**src/rtl/or_8way.sv**
```systemverilog
// or_8way: eight-input OR reduction over single-bit flags a..h.
//
// Packed view of the inputs is {a,b,c,d,e,f,g,h}: a is bit 7, h is bit 0.
//
// Ports:
//   clk        rising-edge clock for every registered output
//   rst_n      synchronous active-low reset, sampled on rising clk
//   a..h       single-bit flags (a = index 7 .. h = index 0)
//   sticky_clr synchronous clear for sticky_q (ignored when the sticky build is off)
//   y          combinational OR of all eight inputs, independent of clk/rst_n
//   y_q        y registered, one-cycle latency
//   idx_q      index of the most significant set input, registered (0 when none set;
//              qualify with y_q)
//   cnt_q      number of set inputs, 0..8, registered
//   sticky_q   "any input seen" flag since the last clear/reset
//
// Build option: define OR8WAY_STICKY_EN to enable sticky_q; otherwise it is
// tied to 0 and sticky_clr is unused. The port list is the same either way.

module or_8way (
    input  logic       clk,
    input  logic       rst_n,
    input  logic       a,
    input  logic       b,
    input  logic       c,
    input  logic       d,
    input  logic       e,
    input  logic       f,
    input  logic       g,
    input  logic       h,
    input  logic       sticky_clr,
    output logic       y,
    output logic       y_q,
    output logic [2:0] idx_q,
    output logic [3:0] cnt_q,
    output logic       sticky_q
);

    localparam int unsigned N_IN  = 8;
    localparam int unsigned IDX_W = 3;
    localparam int unsigned CNT_W = 4;

    logic [N_IN-1:0]  in_vec;
    logic [IDX_W-1:0] idx_c;
    logic [CNT_W-1:0] cnt_c;

    assign in_vec = {a, b, c, d, e, f, g, h};

    // Combinational reduction, deliberately outside any reset.
    assign y = |in_vec;

    // Highest set bit: ascending scan so the last hit is the most significant.
    always_comb begin
        idx_c = '0;
        for (int i = 0; i < N_IN; i++) begin
            if (in_vec[i]) begin
                idx_c = IDX_W'(i);
            end
        end
    end

    // Population count; 4 bits so an all-ones input reports 8.
    always_comb begin
        cnt_c = '0;
        for (int i = 0; i < N_IN; i++) begin
            cnt_c = cnt_c + CNT_W'(in_vec[i]);
        end
    end

    // Registered companions of the combinational results.
    always_ff @(posedge clk) begin
        if (!rst_n) begin
            y_q   <= 1'b0;
            idx_q <= '0;
            cnt_q <= '0;
        end else begin
            y_q   <= y;
            idx_q <= idx_c;
            cnt_q <= cnt_c;
        end
    end

`ifdef OR8WAY_STICKY_EN
    // Sticky any-seen flag; a clear on the same edge as a new hit wins.
    always_ff @(posedge clk) begin
        if (!rst_n) begin
            sticky_q <= 1'b0;
        end else if (sticky_clr) begin
            sticky_q <= 1'b0;
        end else begin
            sticky_q <= sticky_q | y;
        end
    end
`else
    logic unused_sticky_clr;

    assign unused_sticky_clr = sticky_clr;
    assign sticky_q          = 1'b0;
`endif

endmodule

```
**config.mk**
```make
export PLATFORM = ihp-sg13g2
export DESIGN_NAME = or_8way
export DESIGN_NICKNAME = d
export VERILOG_FILES = /design/src/rtl/or_8way.sv
export SDC_FILE = /design/constraint.sdc
export NUM_CORES = 1
export LEC_CHECK = 0
export ABC_AREA = 1
export ABC_CLOCK_PERIOD_IN_PS = 1300
export CAP_MARGIN = 20
export CORE_AREA = 22 22 85 88
export CTS_BUF_LIST = sg13g2_buf_16
export DETAILED_ROUTE_END_ITERATION = 16
export DIE_AREA = 0 0 107 110
export DONT_BUFFER_PORTS = 1
export GPL_TIMING_DRIVEN = 0
export SLEW_MARGIN = 15
export SYNTH_ARGS = -nofsm -noshare
export SYNTH_HDL_FRONTEND = slang
export SYNTH_SLANG_ARGS = --single-unit
```
**constraint.sdc**
```tcl
create_clock -name clk -period 1.3 [get_ports clk]
set_clock_uncertainty 0.1 [all_clocks]
set_input_delay 0.26 -clock clk [delete_from_list [all_inputs] [get_ports clk]]
set_output_delay 0.26 -clock clk [all_outputs]
set_load 0.02 [all_outputs]
```
---- Word-level counts from Yosys, hierarchy flattened ----
Cells that the tools add are included.
storage, ports and cells
  register bits after elaboration ......... 8
  input port bits ......................... 11
  output and inout port bits .............. 10
  word-level logic and storage cells ...... 18
operators by class
  add/sub/neg operators ................... 7
  multiplexer cells ....................... 7
  reductions and logical operators ........ 1
operator list
  operator              number
  2-to-1 mux 3 bit      6
  adder 4 x 1 -> 4 bit  4
  OR reduction 8 bit    1
  adder 3 x 1 -> 4 bit  1
  adder 2 x 1 -> 3 bit  1
  adder 1 x 1 -> 2 bit  1
  2-to-1 mux 1 bit      1

---- Depth between registers and ports, before layout ----
Gate-level depths: netlist of run 1.
  depth in word-level cells ............... 7
  gate-level depth with buffers ........... 17
  gate-level depth less buffers ........... 17

---- Worst setup path after synthesis of run 1 ----
No wires, ideal clock.
  path type ............................... input to register
  start point ............................. in a
  end point ............................... reg cnt_q[2]
  library setup time ...................... 0.119 ns
  data arrival time ....................... 1.108 ns
  data required time ...................... 1.081 ns
  slack ................................... -0.027 ns
  stages .................................. 13
  path buffers ............................ 0
  cell sequence ........................... inv_2 -> nand2_2 -> nand3_1 -> nand3_1 -> nand3_1 -> nand2_1 -> nand2_2 -> nand3_1 -> nand2_2 -> nor2b_2 -> nand3_1 -> nand2_1 -> nor2_1
between the ends
  cells in the longest elaborated chain, start to end .. 1
RTL lines
  what                  line  source
  start, declared       23    input logic a,
  adder 4 x 1 -> 4 bit  66    cnt_c = cnt_c + CNT_W'(in_vec[i]);
  end signal, assigned  79    cnt_q <= cnt_c;
  end, declared         35    output logic [3:0] cnt_q,
Every way passes these cells.
A chain may end at the register's enable or synchronous reset.

---- Final worst setup path of run 1 ----
  start point ............................. in a
  end point ............................... reg cnt_q[1]
The elaborated chain is that of the path after synthesis.

==> out/results.ini, run 1 <==
[setup_path]
cp.arrival_ns=1.32
critical_path.endpoint_type=flip-flop
cp.required_ns=1.20
path_class=input pin to flip-flop
cp-start-kind=input pin
cp_max_fo=3

[layout]
post-route-util_pct=32.02
synthToLayoutAreaGrowth_pct=38.99
fillCellCount=282
fin_area_um2=1294
antennaDiodeCount=0
final_nets=113
drive_above_1_share_pct=23.00

[cts]
root_buffer=buf_16
cts_buffers=3
cts_tree=built
postCtsHoldBufs=0
cts.clk_slew.worst_paths_ns=0.02
htreeDepth=1
clk_path_buf_depth=2
cts.sinks=8

[global_routing]
grt_pass1_wl_um=2786
grt_overflow=0
grt_use_total_pct=2.264
grt_max_degree=8
grt_pass1_vias=439
antenna_found_initial=0

[yosys]
syn_area_um2=930.8
synthTopCellsByCount=nand2_1, inv_1, dfrbpq_1
synth.avg_cell_area_um2=12.93
yosysTopAreaCell=dfrbpq_1
synth_most_common_cell=nand2_1
synth_seq_area_share_pct=42.11
yosysWarningCount=1
synth_area_leaders=dfrbpq_1, nand2_1, inv_1
ys.flop_type=dfrbpq_1
netlist_instances=72
ys_ff_latch=8
ys_types=22
synth.top_cell.area_share_pct=42.11

[status]
violations=setup timing
status=finished with violations

[sta]
tns_ns=-0.4148
rsz0062_at_grt=yes
finalHoldViolCount=0
tightestPinTransition_ns=0.2407
finalWorstSetupSlack_ns=-0.1266
finalCritPeriodShare_pct=109.7
fmax_mhz=701.0
slew_headroom_pct=90.40
period_minus_slack_ns=1.427
drv_slew=0
drv_fanout=0
setup_viol=4

[power]
p_leak_nw=177.3
irDropWorstVdd_mv=0.9387
total_power_mw=0.8892
powerDensity_nw_per_um2=687.4

[drt]
viasPerCell=4.880
dr.first_iter.drc_count=24
dr_wl_metal3_um=677
wl_per_cell_um=19.14
dr_wl_metal4_um=50
dr.pass1.iters=4
drcViolationCount=0
drtAntennaViolNets=0
wl_metal2_um=1185
totalWireLength_um=1914
via_count=488

[die]
io_pins=21
taps=0
core-area_um2=4041
start_util_pct=23.04
rows=17
die_x_um=107
chipHeight_um=110
fp.dieArea_um2=11770

[placed_design]
dp_hpwl_um=1431
io_buffers=0
dpl_cell_area_um2=997.9
gp_congestion=0.4737

[hold_path]
hp-class=input pin to flip-flop

[run]
drv_cap=0

power breakdown:
group	switching [mW]	internal, mW
sequential	0.0176	0.357
clock	0.0781	0.335
combinational	0.0564	0.0451
registers in the layout, indices dropped and copies added (netlist names):
signal,cells
y_q,1
cnt_q,4
idx_q,3
final cells by class:
cell class	count	area [um^2]	share of cell area (%)
multi-input combinational	48	462.7	35.76
tie	9	65.32	5.049
sequential	8	391.9	30.29
buffer	1	7.258	0.5610
clock buffer	3	136.1	10.52
timing repair buffer	18	132.5	10.24
inverter	13	97.98	7.574
placed cells by master, fill, tap and decap left out, types with 2 or more instances in the layout:
| cell | synthesis | final |
|---|---|---|
| xnor2_1 | 2 | 2 |
| nand3_1 | 6 | 6 |
| buf_16 | 0 | 3 |
| buf_1 | 1 | 18 |
| nand2_1 | 12 | 7 |
| nor2_2 | 2 | 2 |
| dfrbpq_1 | 8 | 8 |
| nand2_2 | 5 | 10 |
| nor2_1 | 5 | 5 |
| a21oi_1 | 6 | 6 |
| inv_1 | 11 | 10 |
| tiehi | 1 | 8 |
| nor2b_2 | 1 | 2 |
| o21ai_1 | 3 | 3 |
| inv_8 | 0 | 2 |
per-layer routing:
layer | GRT usage, % | part of all wire [%]
Metal4 | 0 | 2.6
Metal2 | 6.822 | 62
Metal3 | 2.707 | 35
Metal5 | 0 | 0
critical path, stage by stage:
cell and delay [ns]:
inv_8 0.02, nand2_2 0.04, nand3_1 0.12, nand2_1 0.07
nand2b_1 0.08, nand3_1 0.09, nand3_1 0.18, nand3_1 0.12
nand2_2 0.06, nor2b_2 0.07, buf_2 0.10, xnor2_1 0.09
nor2_1 0.04
final timing paths:
kind,startpoint,to,slack (ns),cells after the start
worst max-delay path,a,cnt_q[1],-0.13,13
worst min-delay path,rst_n,cnt_q[2],0.13,2
cells by family (layout without fill, tap and decap cells):
family	count (synthesis)	after routing	synth area share [%]
AO/OA/AOI/OAI	10	10	10.33
buffers and inverters	14	35	9.162
XOR/XNOR	2	2	3.119
flip-flops	8	8	42.11
AND/OR/NAND/NOR	36	36	33.72
other	2	9	1.559
repair_timing:
action,4_1_cts,5_1_grt
cloned,0,0
pin swaps,5,12
setup buffers,12,7
gates resized for setup,2,5
endpoints found under the setup margin,3,5
stage by stage:
step | std cells | hold WS (ns) | setup slack (ns)
after floorplan | 79 | 0.2459 | -0.02129
after global placement | 79 | 0.2524 | -0.1004
after detailed placement | 79 | 0.2539 | -0.1587
after CTS | 94 | 0.1297 | -0.01426
after global routing | 100 | 0.1345 | -0.2325
final | 100 | 0.1273 | -0.1266
(Power assumes the default switching activity.)
==> inputs of run 2 (changes only) <==
--- a/config.mk
+++ b/config.mk
@@ -8,12 +8,11 @@
 export ABC_AREA = 1
 export ABC_CLOCK_PERIOD_IN_PS = 1300
 export CAP_MARGIN = 20
-export CORE_AREA = 22 22 85 88
+export CORE_AREA = 25 25 88 91
 export CTS_BUF_LIST = sg13g2_buf_16
 export DETAILED_ROUTE_END_ITERATION = 16
-export DIE_AREA = 0 0 107 110
+export DIE_AREA = 0 0 113 116
 export DONT_BUFFER_PORTS = 1
-export GPL_TIMING_DRIVEN = 0
 export SLEW_MARGIN = 15
 export SYNTH_ARGS = -nofsm -noshare
 export SYNTH_HDL_FRONTEND = slang
==> run 2 against run 1 <==
Compared with the run above:
- the flow now finishes without violations
- count of clock-buffer cells in the layout stayed put
- final cell count is 4.0% lower
- sequential share of layout area is 1.4 points higher
- die area is 11% higher
- routed wire length is 9.6% lower
- cell area is 4.3% lower
- worst hold slack better by 0.0011 ns
- flip-flop and latch count stayed put
- global-route usage is 0.26 points lower
- power is 0.75% lower
- critical path type unchanged
- critical endpoint is now cnt_q[0]
==> out/results.ini, run 2 (same netlist as run 1, synthesis figures left out) <==
[status]
status=finished clean

[setup_path]
crit_chain=inv_8, nand2_2, nand3_1, nand3_1, nand3_1, nand2_1, nand2_2, nand2_1, nand2_2, nand2_2, nor2b_2, buf_1, buf_1, nor3_1
path_class=input pin to flip-flop
critPathMostFrequentCell=nand2_2
cp.required_ns=1.19
cp.arrival_ns=1.19
cp_max_fo=4
cpPeakStageDelay_ns=0.13
cp_slowest_cell=nand3_1
critical_path.endpoint_type=flip-flop
cp-start-kind=input pin

[die]
chipHeight_um=116
die_x_um=113
core-area_um2=4010
io_pins=21
start_util_pct=23.21
taps=0
fp.dieArea_um2=13110
rows=17

[sta]
finalCritPeriodShare_pct=99.91
period_minus_slack_ns=1.299
rsz0062_at_grt=yes
slew_headroom_pct=92.18
drv_slew=0
drv_fanout=0
setup_viol=0
tns_ns=0
tightestPinTransition_ns=0.1960
fmax_mhz=770.0
finalHoldViolCount=0

[placed_design]
dp_hpwl_um=1563
io_buffers=0
gp_congestion=0.4858

[hold_path]
hold_start=rst_n
holdPathStages=2
hp-class=input pin to flip-flop
min_to=cnt_q[2]

[global_routing]
antenna_found_initial=0
grt_overflow=0
grt_pass1_vias=433
grt_max_degree=8
grt_pass1_wl_um=2714
grt_use_total_pct=2.004

[layout]
fillCellCount=267
regMostFlops=cnt_q
final_common_cell=buf_1
layout_common_cells=buf_1, nand2_1, inv_1
final_nets=109
register_area_um2=391.9
largest_reg_flops=4
post-route-util_pct=30.86
reg.largest.list=cnt_q x4, idx_q x3, y_q x1
antennaDiodeCount=0
drive_above_1_share_pct=17.71
multi_input_area_um2=444.5
synthToLayoutAreaGrowth_pct=32.94

[drt]
dr.pass1.iters=2
drtAntennaViolNets=0
highest_layer=Metal3
viasPerCell=4.594
drcViolationCount=0
wl_metal2_um=974
via_count=441
dr_wl_metal3_um=756
wl_per_cell_um=18.03
dr.first_iter.drc_count=18
dr_wl_metal4_um=0
totalWireLength_um=1731

[cts]
cts.clk_slew.worst_paths_ns=0.02
cts.sinks=8
cts_tree=built
htreeDepth=1
root_buffer=buf_16
cts_buffers=3
postCtsHoldBufs=0
clk_path_buf_depth=2

[power]
p_leak_nw=181.2
p_int_mw=0.7343
switching_share_pct=16.78
powerDensity_nw_per_um2=713.2
irDropWorstVdd_mv=1.590
seqPwrFrac_pct=42.5
power_frac_clock_pct=47.0
p_switching_mw=0.1481
comb_power_share_pct=10.5

[run]
drv_cap=0

## run 2: changes by cell type in the layout (fill, tap and decap cells not counted)
cell     before  now
nand2_2      10    6
inv_4         0    1
buf_1        18   15
nor2b_1       0    1
nand2_1       7   11
nor2b_2       2    1
buf_2         1    0
inv_8         2    1
## run 2: metal layers
layer / vias to the layer above / track usage (%)
Metal1: 269 / -
Metal2: 172 / 5.274
Metal3: 0 / 2.968
Metal4: 0 / 0
Metal5: - / 0
## run 2: critical path: cells and delay by family
family        cells  cell delay, ns
buf+inv           3            0.14
simple gates     11            0.77
## run 2: worst max-delay path by stage
stage | start | endpoint | slack (ns) | cells past startpoint
2_1_floorplan | b | cnt_q[1] | -0.02 | 11
3_3_place_gp | b | cnt_q[2] | -0.08 | 13
3_5_place_dp | b | cnt_q[1] | -0.11 | 12
4_1_cts | b | cnt_q[1] | 0.02 | 12
5_1_grt | b | cnt_q[2] | -0.15 | 13
6_report | b | cnt_q[0] | 0.001 | 14
## run 2: repair_timing
item / 4_1_cts / 5_1_grt
setup endpoints to repair: 0 / 4
setup buffers: 0 / 2
resized for setup: 0 / 1
## run 2: stage by stage
| step | hold slack (ns) | std cells | cell area, um^2 | power [mW] | worst slack (ns) |
|---|---|---|---|---|---|
| after floorplan | 0.2459 | 79 | 997.9 | 0.4438 | -0.02129 |
| after global routing | 0.1416 | 96 | 1237 | 0.9190 | -0.1546 |
| after global placement | 0.2499 | 91 | 1085 | 0.4663 | -0.08040 |
| final | 0.1284 | 96 | 1237 | 0.8826 | 0.001221 |
| after CTS | 0.1240 | 94 | 1221 | 0.8873 | 0.01537 |
| after detailed placement | 0.2497 | 91 | 1085 | 0.4690 | -0.1089 |
## run 2: layout make-up
| cell class | count | area share [%] |
|---|---|---|
| multi-input combinational | 48 | 35.92 |
| sequential | 8 | 31.67 |
| inverter | 13 | 7.331 |
| clock buffer | 3 | 11.00 |
| tie | 9 | 5.279 |
| timing repair buffer | 15 | 8.798 |
## run 2: power by group through the flow
| stage | Clock [mW] | Sequential (mW) | Combinational [mW] |
|---|---|---|---|
| 3_5_place_dp | 0 | 0.379 | 0.0901 |
| 3_3_place_gp | 0 | 0.378 | 0.0878 |
| 4_1_cts | 0.420 | 0.377 | 0.0903 |
| 6_report | 0.415 | 0.375 | 0.0929 |
| 5_1_grt | 0.434 | 0.378 | 0.107 |
| 2_1_floorplan | 0 | 0.374 | 0.0696 |
==> inputs of run 3 (changes only) <==
--- a/config.mk
+++ b/config.mk
@@ -13,6 +13,7 @@
 export DETAILED_ROUTE_END_ITERATION = 16
 export DIE_AREA = 0 0 113 116
 export DONT_BUFFER_PORTS = 1
+export REMOVE_ABC_BUFFERS = 1
 export SLEW_MARGIN = 15
 export SYNTH_ARGS = -nofsm -noshare
 export SYNTH_HDL_FRONTEND = slang
==> run 3 against run 2 <==
Compared with the run above:
- the flow now finishes with violations (setup timing)
- via count increased by 1.4%
- fmax decreased by 2.0%
- combinational power increased by 0.6%
- die area unchanged
- critical path depth decreased by 1
- clock power about the same
- first-iteration DRC count increased by 17%
- critical endpoint is now cnt_q[2]
==> out/results.ini, run 3 (same netlist as run 1, synthesis figures left out) <==
[drt]
totalWireLength_um=1740
via_count=447
wl_per_cell_um=17.94
viasPerCell=4.608
drcViolationCount=0
dr.first_iter.drc_count=21
dr.pass1.iters=2
drtAntennaViolNets=0

[layout]
fin_area_um2=1257
regMostFlops=cnt_q
largest_reg_flops=4
multi_input_area_um2=451.8
final_nets=110
synthToLayoutAreaGrowth_pct=35.09
post-route-util_pct=31.36
reg.largest.list=cnt_q x4, idx_q x3, y_q x1
fillCellCount=280
antennaDiodeCount=0
drive_above_1_share_pct=16.49
register_area_um2=391.9
layout_common_cells=buf_1, nand2_1, inv_1
final_common_cell=buf_1

[cts]
cts.sinks=8
root_buffer=buf_16
clk_path_buf_depth=2
cts_tree=built
cts.clk_slew.worst_paths_ns=0.02
htreeDepth=1
cts_buffers=3

[global_routing]
grt_overflow=0
grt_max_degree=8
grt_pass1_wl_um=2750
grt_use_total_pct=2.012
grt_pass1_vias=453
antenna_found_initial=0

[sta]
rsz0062_at_grt=yes
finalCritPeriodShare_pct=101.9
tightestPinTransition_ns=0.2157
fmax_mhz=754.8
drv_fanout=0
setup_viol=2
finalWorstSetupSlack_ns=-0.02493
period_minus_slack_ns=1.325
slew_headroom_pct=91.40
finalHoldViolCount=0
drv_slew=0

[setup_path]
cp_max_fo=4
path_class=input pin to flip-flop
critPathMostFrequentCell=nand3_1
cp.arrival_ns=1.23
cpPeakStageDelay_ns=0.13
cp-start-kind=input pin
crit_chain=inv_8, nand2_2, nand3_1, nand3_1, nand3_1, nand2_1, nand2_2, nand3_1, nand2_2, nor2b_2, nand3_1, nand2_1, nor2_1
cp.required_ns=1.20
cp_slowest_cell=nand3_1
critical_path.endpoint_type=flip-flop

[power]
irDropWorstVdd_mv=1.417
powerDensity_nw_per_um2=701.8
total_power_mw=0.8825
p_leak_nw=177.2

[die]
die_x_um=113
rows=17
core-area_um2=4010
start_util_pct=23.21
taps=0
io_pins=21
chipHeight_um=116
fp.dieArea_um2=13110

[placed_design]
gp_congestion=0.5033
io_buffers=0
dp_hpwl_um=1533
dpl_cell_area_um2=1061

[run]
drv_cap=0

[hold_path]
hp-class=input pin to flip-flop

[status]
status=finished with violations
violations=setup timing

## run 3: path summary, 6_finish.rpt
kind	from	to	slack (ns)	cells after the start
worst min-delay path	rst_n	cnt_q[2]	0.13	2
worst max-delay path	b	cnt_q[2]	-0.02	13
## run 3: layout make-up
type,count,area share (%)
Multi-Input combinational cell,48,35.93
Sequential cell,8,31.17
Clock buffer,3,10.82
Timing Repair Buffer,16,9.235
Inverter,13,7.648
Tie cell,9,5.195
## run 3: stage by stage
stage / hold WS (ns) / setup WS [ns] / setup TNS [ns] / instances
after global routing: 0.1313 / -0.1681 / -0.5709 / 97
after global placement: 0.2503 / -0.08348 / -0.2758 / 90
after CTS: 0.1297 / -0.001450 / -0.001450 / 93
after detailed placement: 0.2552 / -0.1317 / -0.4148 / 90
after floorplan: 0.2459 / -0.02674 / -0.05812 / 78
final: 0.1311 / -0.02493 / -0.04302 / 97
## run 3: layer usage
layer / track usage, % / vias to the layer above / wire length (um)
Metal5: 0 / - / 0
Metal3: 3.275 / 0 / 798
Metal4: 0 / 0 / 0
Metal1: - / 269 / -
Metal2: 4.923 / 178 / 942
## run 3: what timing repair did
action | in CTS | in global routing
gates cloned | 0 | 0
setup buffers | 0 | 4
endpoints found under the hold margin | 0 | 0
setup endpoints to repair | 1 | 4
hold buffers | 0 | 0
pin swaps | 0 | 8
resized for setup | 2 | 3
## run 3: power by group
part	total, mW	internal [mW]	switching [mW]
Sequential	0.375	0.357	0.0181
Clock	0.414	0.335	0.0789
Combinational	0.0935	0.0424	0.0511
Total	0.882	0.734	0.148
## run 3: critical path, delay by kind of cell
kind | cells | cell delay (ns)
and+or+nand+nor | 12 | 0.96
buffers and inverters | 1 | 0.01
